File: src/rtl/sequenciador.sv
// sequenciador: tiny accumulator sequencer that executes 8-bit instructions
// from an external 32-word program ROM.
//
// Instruction word: [7:4] opcode, [3:0] operand.
//   0 LOAD  1 ADD  2 SUB  3 OUT  4 JMP  5 JZ  6 WAIT  F HALT  others NOP
//
// Optional feature macro: SEQUENCIADOR_WAIT_EN
//   defined   -> opcode 6 with a non-zero operand stalls for that many cycles
//   undefined -> opcode 6 is a NOP; the WAIT state and its counter do not exist
//
// Ports:
//   clock         rising-edge clock
//   reset         synchronous active-high reset
//   inicio        start pulse, honoured only in IDLE or HALT
//   endereco[4:0] program ROM address (always the PC register)
//   dado[7:0]     ROM word, combinational from endereco
//   saida[7:0]    output register, written by OUT
//   saida_valida  high while a transfer is offered (state OUT)
//   saida_pronto  consumer ready
//   ocupado       high while executing (FETCH, EXEC, OUT, WAIT)
//   parado        high in HALT
module sequenciador (
  input  logic       clock,
  input  logic       reset,
  input  logic       inicio,
  output logic [4:0] endereco,
  input  logic [7:0] dado,
  output logic [7:0] saida,
  output logic       saida_valida,
  input  logic       saida_pronto,
  output logic       ocupado,
  output logic       parado
);

  typedef enum logic [2:0] {
    S_IDLE,
    S_FETCH,
    S_EXEC,
    S_OUT,
`ifdef SEQUENCIADOR_WAIT_EN
    S_WAIT,
`endif
    S_HALT
  } state_t;

  typedef enum logic [3:0] {
    OP_LOAD = 4'h0,
    OP_ADD  = 4'h1,
    OP_SUB  = 4'h2,
    OP_OUT  = 4'h3,
    OP_JMP  = 4'h4,
    OP_JZ   = 4'h5,
    OP_WAIT = 4'h6,
    OP_HALT = 4'hF
  } op_t;

  state_t     state, state_n;
  logic [4:0] pc, pc_n, pc_inc;
  logic [7:0] ir, ir_n;
  logic [7:0] acc, acc_n;
  logic [7:0] saida_n;
  logic [3:0] opcode, operand;
`ifdef SEQUENCIADOR_WAIT_EN
  logic [3:0] cont, cont_n;
`endif

  assign endereco = pc;
  assign opcode   = ir[7:4];
  assign operand  = ir[3:0];
  // 5-bit add wraps 31 -> 0 naturally.
  assign pc_inc   = pc + 5'd1;

  always_comb begin
    state_n = state;
    pc_n    = pc;
    ir_n    = ir;
    acc_n   = acc;
    saida_n = saida;
`ifdef SEQUENCIADOR_WAIT_EN
    cont_n  = cont;
`endif
    case (state)
      S_IDLE, S_HALT: begin
        if (inicio) begin
          pc_n    = '0;
          acc_n   = '0;
          state_n = S_FETCH;
        end
      end
      S_FETCH: begin
        ir_n    = dado;
        state_n = S_EXEC;
      end
      S_EXEC: begin
        state_n = S_FETCH;
        pc_n    = pc_inc;
        case (opcode)
          OP_LOAD: acc_n = {4'b0, operand};
          OP_ADD:  acc_n = acc + {4'b0, operand};
          OP_SUB:  acc_n = acc - {4'b0, operand};
          OP_OUT: begin
            saida_n = acc;
            state_n = S_OUT;
          end
          OP_JMP:  pc_n = {1'b0, operand};
          OP_JZ: begin
            if (acc == '0) pc_n = {1'b0, operand};
          end
`ifdef SEQUENCIADOR_WAIT_EN
          OP_WAIT: begin
            // Zero-length wait degenerates to a NOP.
            if (operand != '0) begin
              cont_n  = operand;
              state_n = S_WAIT;
            end
          end
`endif
          OP_HALT: begin
            pc_n    = pc;
            state_n = S_HALT;
          end
          default: ;
        endcase
      end
      S_OUT: begin
        if (saida_pronto) state_n = S_FETCH;
      end
`ifdef SEQUENCIADOR_WAIT_EN
      S_WAIT: begin
        // Leaving on cont==1 yields exactly the loaded number of WAIT cycles.
        cont_n = cont - 4'd1;
        if (cont == 4'd1) state_n = S_FETCH;
      end
`endif
      default: state_n = S_IDLE;
    endcase
  end

  // Status flags are registered from the next state so they line up with
  // the state register without any decode after the flop.
  always_ff @(posedge clock) begin
    if (reset) begin
      state        <= S_IDLE;
      pc           <= '0;
      ir           <= '0;
      acc          <= '0;
      saida        <= '0;
`ifdef SEQUENCIADOR_WAIT_EN
      cont         <= '0;
`endif
      saida_valida <= 1'b0;
      ocupado      <= 1'b0;
      parado       <= 1'b0;
    end else begin
      state        <= state_n;
      pc           <= pc_n;
      ir           <= ir_n;
      acc          <= acc_n;
      saida        <= saida_n;
`ifdef SEQUENCIADOR_WAIT_EN
      cont         <= cont_n;
`endif
      saida_valida <= (state_n == S_OUT);
      ocupado      <= (state_n != S_IDLE) && (state_n != S_HALT);
      parado       <= (state_n == S_HALT);
    end
  end

endmodule

File: config.mk
export PLATFORM = ihp-sg13g2
export DESIGN_NAME = sequenciador
export DESIGN_NICKNAME = d
export VERILOG_FILES = /design/src/rtl/sequenciador.sv
export SDC_FILE = /design/constraint.sdc
export NUM_CORES = 1
export LEC_CHECK = 0
export BUFFER_PORTS_ARGS = -buffer_cell sg13g2_buf_1
export CAP_MARGIN = 20
export CORE_AREA = 25 25 108 111
export CTS_BUF_LIST = sg13g2_buf_4
export CTS_CLUSTER_SIZE = 7
export DETAILED_ROUTE_END_ITERATION = 6
export DIE_AREA = 0 0 133 136
export PLACE_DENSITY = 0.81
export SYNTH_ARGS = -nofsm -noshare
export SYNTH_HDL_FRONTEND = slang
export SYNTH_SLANG_ARGS = --single-unit
File: constraint.sdc
create_clock -name clock -period 2.1 [get_ports clock]
set_input_delay 0 -clock clock [delete_from_list [all_inputs] [get_ports clock]]
set_output_delay 0 -clock clock [all_outputs]
set_load 0.005 [all_outputs]
==> reports/results.tsv, run 1 <==
stage	metric	value	unit
status	status	finished, final reports clean	
floorplan	cell row count	22	
clock_network	clock root buffer	buf_4	
floorplan	# Taps	0	
worst_setup_path	R2R Path End	acc[7]	
clock_network	number of buffers created by CTS	9	
synthesis	post-synthesis compound-gate area fraction	0.178	
timing	RSZ-0062 raised after global routing	false	
detailed_routing	drt first-iter violations	147	
placed_design	DP Wirelength	5.59	mm
clock_network	H-tree depth	3	
cells_and_area	nets	377	
placed_design	port bufs	27	
min_path	Tightest Hold Check Type	input pin to flop	
detailed_routing	Antenna Violating Nets Remaining	0	
worst_setup_path	crit end category	flop	
cells_and_area	Synth-to-Final Area Change	18.2	%
synthesis	area fraction in and, or, nand and nor cells after synthesis	0.314	
detailed_routing	WL final	7.41	mm
detailed_routing	Via Count	2184	
placed_design	global placement routability congestion	0.486	
floorplan	Die X	133	µm
timing	final worst-path cycle share	0.891	
synthesis	post-synthesis mux area share	0.00914	
timing	Rel. slew slack	0.831	
worst_setup_path	worst setup path class	flop to flop	
timing	setup TNS	0	ps
worst_setup_path	Reg2Reg Depth	8	
clock_network	clock sink total	34	
clock_network	Clock Path Buffers	2	
timing	Final Max Tran Viols	0	
timing	final setup violating endpoints	0	
global_route	initial antenna violation count	0	
floorplan	Ports	28	
synthesis	largest family of logic cells by synthesized area	simple AND/OR/NAND/NOR gates	
detailed_routing	drt via density	5.92	
synthesis	sequential fraction of the synthesis area	0.419	
timing	fmax	535	MHz
detailed_routing	first-pass iteration count of the detailed router	4	
timing	Final min period	1870	ps
timing	final worst setup slack	230	ps
clock_network	Reg clk slew, reported paths	50	ps
global_route	Overall Global Routing Usage	0.0593	
worst_setup_path	reg-to-reg startpoint	ir[5]	
cells_and_area	share of layout cells above drive strength 1	0.0325	
worst_setup_path	crit path max fanout	8	
min_path	worst hold stages	4	
synthesis	Mapped Area	3970	µm²
clock_network	PostCTS Resize Cnt	0	
clock_network	CTS tree	built	
cells_and_area	Antenna Cells	0	
floorplan	die area	18100	µm²
min_path	Endpoint, Worst Hold	state[2]	
clock_network	clock latency on the worst-skew pair	230	ps
timing	worst slew pin tran	424	ps
worst_setup_path	worst endpoint required time	2200	ps
synthesis	Distinct cells, synth	32	
synthesis	xor and xnor area share after synthesis	0.0292	
placed_design	setup slack after placement	294	ps
timing	clock skew	8.69	ps
detailed_routing	routed length per instance	20.1	µm
synthesis	yosys warns	1	
pwr	pwr dens	298	nW/µm²
min_path	Hold Crit Start	inicio	
synthesis	Seq cells post-synth	34	
timing	final hold slack	35.0	ps
timing	max-fanout violation count	0	
global_route	global-route wire length before repair	12.1	mm
worst_setup_path	R2R Setup Slk	230	ps
flow_run	Max-Cap Viols	0	
synthesis	Cells after Synth	286	
synthesis	Syn Area/Cell	13.9	µm²
floorplan	Die H	136	µm
worst_setup_path	Worst setup SP type	flop	
timing	final hold violation count	0	
pwr	Pleak	0.154	µW
floorplan	Starting Density	0.578	
pwr	maximum vdd drop	4.37	mV
floorplan	core area	6870	µm²
global_route	largest net degree at the start of global routing	9	
global_route	vias in the first global route	2115	
worst_setup_path	crit path DAT	1970	ps
global_route	GRT Residual Overflow	0	
cells_and_area	final core utilization	0.684	
detailed_routing	# DRC	0	
sequential cells by signal (all words and copies together), names as in the netlist:
register / count
acc: 8
endereco: 5
ir: 8
ocupado: 1
saida: 8
saida_valida: 1
state: 3
cell usage in the layout, fill, tap and decap left out:
master         count
nand2_1           50
buf_1             44
a21oi_1           37
dfrbpq_1          34
tiehi             34
o21ai_1           20
nor2_1            19
inv_1             14
nor3_1            13
nor2b_1           10
buf_4              9
dlygate4sd3_1      9
or2_1              8
nand2b_1           8
nand3_1            7
xnor2_1            7
nor4_1             6
a22oi_1            5
a221oi_1           5
a21o_1             5
and2_1             4
and3_1             4
nand3b_1           4
nand4_1            3
mux2_1             2
or3_1              2
nor2b_2            1
nand2_2            1
or4_1              1
nor3_2             1
and4_1             1
xor2_1             1
power breakdown:
group / switching, µW / internal [µW] / total, µW
Combinational: 103 / 67.7 / 171
Sequential: 12.7 / 895 / 907
Clock: 155 / 165 / 320
critical path, stage by stage, from the launching register on:
cell,delay [ps]
dfrbpq_1,250
nor2b_2,240
nand2_2,100
mux2_1,140
a221oi_1,360
nand2_1,270
mux2_1,190
or3_1,150
nand3_1,40
per-layer routing:
metal | global-route usage | routed length (µm) | vias up
Metal5 | 0 | 30 | -
Metal4 | 0 | 289 | 6
Metal3 | 0.0896 | 3200 | 66
Metal2 | 0.156 | 3890 | 972
Metal1 | - | - | 1140
how the worst max path moves through the flow:
stage / start / to / cells after the start
final: ir[5] / acc[7] / 8
after global routing: ir[5] / acc[7] / 8
after CTS: ir[5] / acc[7] / 8
after detailed placement: ir[5] / acc[7] / 8
after global placement: ir[4] / acc[7] / 8
after floorplan: ir[6] / acc[5] / 10
timing repair:
| action | CTS | global route |
|---|---|---|
| hold buffers | 9 | 0 |
| hold endpoints to repair | 9 | 0 |
| setup buffers | 0 | 0 |
cells by family after synthesis:
kind of cell	Yosys count
muxes	2
AOI/OAI and AO/OA	72
and+or+nand+nor	143
xor gates and xnor gates	8
buffers and inverters	26
other	1
DFF	34
through the flow:
stage / cells / total power, µW / cell area (µm²)
global route: 369 / 1470 / 4690
global placement: 345 / 1070 / 4380
floorplan: 319 / 1040 / 4210
detailed placement: 345 / 1070 / 4380
CTS: 369 / 1410 / 4690
finish: 369 / 1400 / 4690
layout make-up:
cell class              count  area (µm²)
clock buffers               9         131
clock inverters             6        32.7
fillers                   348        2170
inverters                   8        43.5
multi-input cells         225        2110
flip-flops and latches     34        1670
tie cells                  34         247
repair buffers             53         466
synthesized netlist by cell type:
cell | n | area (µm²)
buf_4 | 1 | 14.5
mux2_1 | 2 | 36.3
xnor2_1 | 7 | 102
and4_1 | 1 | 14.5
nand2_2 | 1 | 10.9
buf_2 | 5 | 45.4
a22oi_1 | 5 | 54.2
and2_1 | 4 | 36.3
nand2_1 | 50 | 363
nand2b_1 | 8 | 72.6
or3_1 | 2 | 25.4
nor4_1 | 6 | 65.3
nor2b_1 | 10 | 90.7
nor3_1 | 13 | 118
buf_1 | 12 | 87.1
and3_1 | 4 | 50.8
xor2_1 | 1 | 14.5
a221oi_1 | 5 | 72.6
a21o_1 | 5 | 63.5
tiehi | 1 | 7.26
nand3b_1 | 4 | 50.8
nor3_2 | 1 | 16.3
or2_1 | 8 | 72.6
nand4_1 | 3 | 32.7
dfrbpq_1 | 34 | 1670
nand3_1 | 7 | 63.5
a21oi_1 | 37 | 336
or4_1 | 1 | 14.5
o21ai_1 | 20 | 181
nor2b_2 | 1 | 12.7
nor2_1 | 19 | 138
inv_1 | 8 | 43.5
(Power assumes the default switching activity.)
==> run 2, diff against run 1 <==
PLACE_DENSITY = 0.93   (was 0.81)
RECOVER_POWER = 25   (was unset)
==> run 2 against run 1 <==
Compared with the run above:
- register-to-register slack gained 50 ps
- routed wire length grew 9.5%
- cell area grew 0.50%
- via count grew 5.1%
- clock power grew 3%
- first-iteration DRC count grew 17%
- critical path depth grew 3
- final cell count grew 0.81%
- global-route usage grew 0.50 points
- maximum frequency grew 3.0%
- clock skew is essentially flat
==> reports/results.tsv, run 2 (same netlist as run 1, synthesis figures left out) <==
stage	metric	value	unit
clock_network	Reg clk slew, reported paths	50	ps
timing	worst slew pin tran	349	ps
detailed_routing	routed length per instance	21.8	µm
worst_setup_path	Cell Chain, Critical Path	nor2_1, buf_1, a221oi_1, o21ai_1, a221oi_1, buf_2, o21ai_1, buf_1, o21ai_1, o21ai_1, nand3_1	
pwr	maximum vdd drop	2.80	mV
worst_setup_path	worst setup path class	flop to flop	
timing	Rel. slew slack	0.861	
timing	Final Max Tran Viols	0	
clock_network	CTS tree	built	
cells_and_area	most frequent cells in the layout	50 x nand2_1, 46 x buf_1, 37 x a21oi_1	
cells_and_area	Antenna Cells	0	
floorplan	Die H	136	µm
detailed_routing	Metal3 wire length	3.28	mm
detailed_routing	# DRC	0	
pwr	P_sw	285	µW
cells_and_area	Synth-to-Final Area Change	18.8	%
worst_setup_path	CP max stage cell	nor2_1	
timing	clock skew	8.94	ps
detailed_routing	Metal2 WL	4.34	mm
pwr	combinational share of power	0.127	
cells_and_area	nets	380	
global_route	vias in the first global route	2121	
floorplan	Starting Density	0.578	
timing	final worst-path cycle share	0.865	
global_route	initial antenna violation count	0	
placed_design	DP Wirelength	6.09	mm
worst_setup_path	CP peak stage delay	240	ps
detailed_routing	first-pass iteration count of the detailed router	4	
floorplan	Die X	133	µm
detailed_routing	Antenna Violating Nets Remaining	0	
timing	final setup violating endpoints	0	
worst_setup_path	CP dominant cell by count	o21ai_1	
pwr	Int Pwr	1130	µW
floorplan	die area	18100	µm²
worst_setup_path	crit path DAT	1920	ps
clock_network	clock sink total	34	
cells_and_area	share of layout cells above drive strength 1	0.0349	
detailed_routing	WL final	8.11	mm
timing	fmax	551	MHz
worst_setup_path	crit path max fanout	6	
worst_setup_path	worst endpoint required time	2210	ps
global_route	GRT Residual Overflow	0	
min_path	Tightest Hold Check Type	input pin to flop	
placed_design	global placement routability congestion	0.492	
timing	final hold slack	37.4	ps
worst_setup_path	crit end category	flop	
status	status	finished, final reports clean	
cells_and_area	most common cell after layout, fill and taps aside	nand2_1	
worst_setup_path	CP delay by family, top	compound AO/OA/AOI/OAI gates	
floorplan	# Taps	0	
pwr	switching part of the total power	0.201	
timing	Final min period	1820	ps
clock_network	clock latency on the worst-skew pair	230	ps
flow_run	Max-Cap Viols	0	
global_route	global-route wire length before repair	13.2	mm
detailed_routing	Metal4 WL	489	µm
pwr	Pleak	0.152	µW
worst_setup_path	worst path bufs/invs	3	
timing	max-fanout violation count	0	
global_route	Overall Global Routing Usage	0.0643	
clock_network	Clock Path Buffers	2	
timing	final hold violation count	0	
floorplan	Ports	28	
global_route	largest net degree at the start of global routing	9	
timing	setup TNS	0	ps
timing	RSZ-0062 raised after global routing	false	
cells_and_area	largest registers	acc x8, ir x8, saida x8	
pwr	sequential share of power	0.641	
floorplan	cell row count	22	
clock_network	H-tree depth	3	
clock_network	clock root buffer	buf_4	
clock_network	number of buffers created by CTS	9	
detailed_routing	drt via density	6.17	
detailed_routing	drt first-iter violations	172	
worst_setup_path	Worst setup SP type	flop	
placed_design	port bufs	27	
floorplan	core area	6870	µm²
pwr	clock share of power	0.232	
detailed_routing	Via Count	2295	
pwr	pwr dens	300	nW/µm²
cells_and_area	final core utilization	0.687	
-- run 2: worst paths after layout --
path / start / cells after the start / slack [ps] / endpoint
max: ir[6] / 11 / 280 / acc[7]
min reg2reg: saida[2] / 2 / 300 / saida[2]
max reg2reg: ir[6] / 11 / 280 / acc[7]
min: inicio / 3 / 40 / state[0]
-- run 2: power groups by stage --
| stage | combinational [µW] | sequential [µW] | clock (µW) |
|---|---|---|---|
| global route | 200 | 909 | 365 |
| global placement | 151 | 917 | 0 |
| detailed placement | 158 | 918 | 0 |
| floorplan | 130 | 912 | 0 |
| CTS | 169 | 907 | 337 |
| finish | 180 | 908 | 329 |
-- run 2: area by class of cell --
| class | count | area, µm² |
|---|---|---|
| Clock buffer | 9 | 131 |
| Clock inverter | 6 | 32.7 |
| Fill cell | 357 | 2150 |
| Inverter | 8 | 43.5 |
| Multi-Input combinational cell | 225 | 2110 |
| Sequential cell | 34 | 1670 |
| Tie cell | 34 | 247 |
| Timing Repair Buffer | 56 | 490 |
-- run 2: tightest hold or removal path, cell delays in order --
cell and delay [ps]:
buf_1 70, nand2_1 60, a21oi_1 80
-- run 2: metal layers --
metal	up-vias	share of wire	GRT usage
Metal1	1145	-	-
Metal2	1042	0.54	0.181
Metal3	108	0.40	0.0879
Metal4	0	0.060	0.000788
Metal5	-	0	0
-- run 2: timing repair --
item | in CTS | in global routing
gates resized for setup | 0 | 0
endpoints found under the hold margin | 9 | 0
setup buffers | 0 | 3
hold buffers | 9 | 0
setup endpoints to repair | 0 | 3
-- run 2: metrics by stage --
stage | instances | power (µW) | setup slack (ps) | area (µm²)
2_1_floorplan | 319 | 1040 | 563 | 4210
3_3_place_gp | 345 | 1070 | 325 | 4380
3_5_place_dp | 345 | 1080 | 163 | 4380
4_1_cts | 369 | 1410 | 95.5 | 4690
5_1_grt | 372 | 1470 | 139 | 4720
6_report | 372 | 1420 | 284 | 4720
==> run 3, diff against run 2 <==
CORE_AREA = 25 25 95 126   (was 25 25 108 111)
DIE_AREA = 0 0 120 151   (was 0 0 133 136)
==> run 3 against run 2 <==
Compared with the run above:
- critical path depth is 2 lower
- worst setup slack worse by 70 ps
- global-route usage rose by 0.14 points
- clock power decreased by 3%
- cell area stayed put
- total power is 0.88% lower
- combinational power about the same
- register-to-register slack got worse by 70 ps
==> reports/results.tsv, run 3 (same netlist as run 1, synthesis figures left out) <==
stage	metric	value	unit
cells_and_area	final core utilization	0.694	
worst_setup_path	CP max stage cell	a221oi_1	
timing	final hold violation count	0	
worst_setup_path	Worst setup SP type	flop	
detailed_routing	routed length per instance	21.6	µm
flow_run	Max-Cap Viols	0	
min_path	Tightest Hold Check Type	input pin to flop	
global_route	vias in the first global route	2093	
detailed_routing	Antenna Violating Nets Remaining	0	
detailed_routing	# DRC	0	
cells_and_area	Antenna Cells	0	
floorplan	# Taps	0	
timing	final worst-path cycle share	0.898	
placed_design	Area after DPL	4390	µm²
timing	fmax	530	MHz
pwr	Tot Pwr	1400	µW
clock_network	Clock Path Buffers	2	
timing	max-fanout violation count	0	
detailed_routing	Via Count	2221	
floorplan	die area	18100	µm²
placed_design	setup slack after placement	307	ps
pwr	pwr dens	298	nW/µm²
pwr	Pleak	0.143	µW
status	status	finished, final reports clean	
placed_design	global placement routability congestion	0.486	
floorplan	cell row count	26	
clock_network	Reg clk slew, reported paths	40	ps
cells_and_area	most frequent cells in the layout	50 x nand2_1, 45 x buf_1, 37 x a21oi_1	
floorplan	Starting Density	0.585	
clock_network	Setup Fix Bufs, Post-CTS	0	
timing	clock skew	4.90	ps
cells_and_area	most common cell after layout, fill and taps aside	nand2_1	
cells_and_area	fill count	373	
worst_setup_path	Cell Chain, Critical Path	buf_1, nor2b_1, nor4_1, o21ai_1, a221oi_1, o21ai_1, a221oi_1, a21o_1, a21o_1	
clock_network	clock latency on the worst-skew pair	220	ps
floorplan	Die H	151	µm
detailed_routing	drt via density	5.99	
clock_network	clock sink total	34	
floorplan	Die X	120	µm
global_route	initial antenna violation count	0	
floorplan	core area	6790	µm²
cells_and_area	Synth-to-Final Area Change	18.8	%
detailed_routing	WL final	8.00	mm
worst_setup_path	CP peak stage delay	310	ps
timing	setup TNS	0	ps
detailed_routing	drt first-iter violations	214	
cells_and_area	share of layout cells above drive strength 1	0.0323	
clock_network	clock root buffer	buf_4	
cells_and_area	largest registers	acc x8, ir x8, saida x8	
worst_setup_path	CP delay by family, top	compound AO/OA/AOI/OAI gates	
timing	final setup violating endpoints	0	
timing	RSZ-0062 raised after global routing	false	
timing	Final min period	1890	ps
timing	final worst setup slack	213	ps
global_route	Overall Global Routing Usage	0.0657	
worst_setup_path	worst endpoint required time	2200	ps
clock_network	number of buffers created by CTS	9	
placed_design	port bufs	27	
cells_and_area	nets	379	
floorplan	Ports	28	
timing	Rel. slew slack	0.867	
placed_design	DP Wirelength	6.23	mm
cells_and_area	fin area	4720	µm²
clock_network	H-tree depth	3	
worst_setup_path	crit path DAT	1990	ps
clock_network	CTS tree	built	
timing	Final Max Tran Viols	0	
worst_setup_path	worst setup path class	flop to flop	
worst_setup_path	crit path max fanout	6	
worst_setup_path	crit end category	flop	
global_route	GRT Residual Overflow	0	
clock_network	Hold Buf Count CTS	10	
timing	worst slew pin tran	334	ps
global_route	largest net degree at the start of global routing	9	
global_route	global-route wire length before repair	13.1	mm
clock_network	PostCTS Resize Cnt	0	
worst_setup_path	worst path bufs/invs	1	
pwr	maximum vdd drop	3.80	mV
detailed_routing	first-pass iteration count of the detailed router	4	
==> run 3: cell types whose count changed in the layout (fill, tap and decap cells not counted), sizes merged <==
| cell | previous run | this run |
|---|---|---|
| buf | 56 | 54 |
| dlygate4sd3 | 9 | 10 |
==> run 3: worst paths after layout <==
path	from	cells after the start	to	slack, ps
setup / recovery	acc[1]	9	acc[5]	210
hold / removal	inicio	3	state[0]	40
setup reg to reg	acc[1]	9	acc[5]	210
hold reg to reg	saida[4]	2	saida[4]	300
==> run 3: final cells by class <==
type,count,area [µm²],area share
clock buffers,9,131,0.0277
clock inverters,6,32.7,0.00692
inverters,8,43.5,0.00923
multi-input cells,225,2110,0.447
flip-flops and latches,34,1670,0.353
tie cells,34,247,0.0523
repair buffers,55,490,0.104
==> run 3: worst reg2reg max path: cells and delay by family (launching register included) <==
| kind | cells | stage delay [ps] |
|---|---|---|
| AOI/OAI and AO/OA | 6 | 1170 |
| DFF | 1 | 230 |
| and+or+nand+nor | 2 | 230 |
| buffers and inverters | 1 | 150 |
==> run 3: report_power, final <==
part / switching (µW) / total, µW / internal (µW)
logic: 108 / 177 / 69.6
clock network: 154 / 320 / 165
registers: 12.3 / 907 / 895
total: 274 / 1400 / 1130
==> run 3: layer usage <==
metal | vias up | track usage | wire [µm]
Metal1 | 1149 | - | -
Metal5 | - | 0 | 0
Metal4 | 0 | 0.00214 | 607
Metal2 | 966 | 0.198 | 4560
Metal3 | 106 | 0.0788 | 2830
==> run 3: stage by stage <==
| step | hold slack [ps] | instances |
|---|---|---|
| floorplan | 60.1 | 319 |
| CTS | 35.5 | 371 |
| global route | 31.0 | 371 |
| finish | 38.9 | 371 |
| global placement | 165 | 346 |
| detailed placement | 171 | 346 |
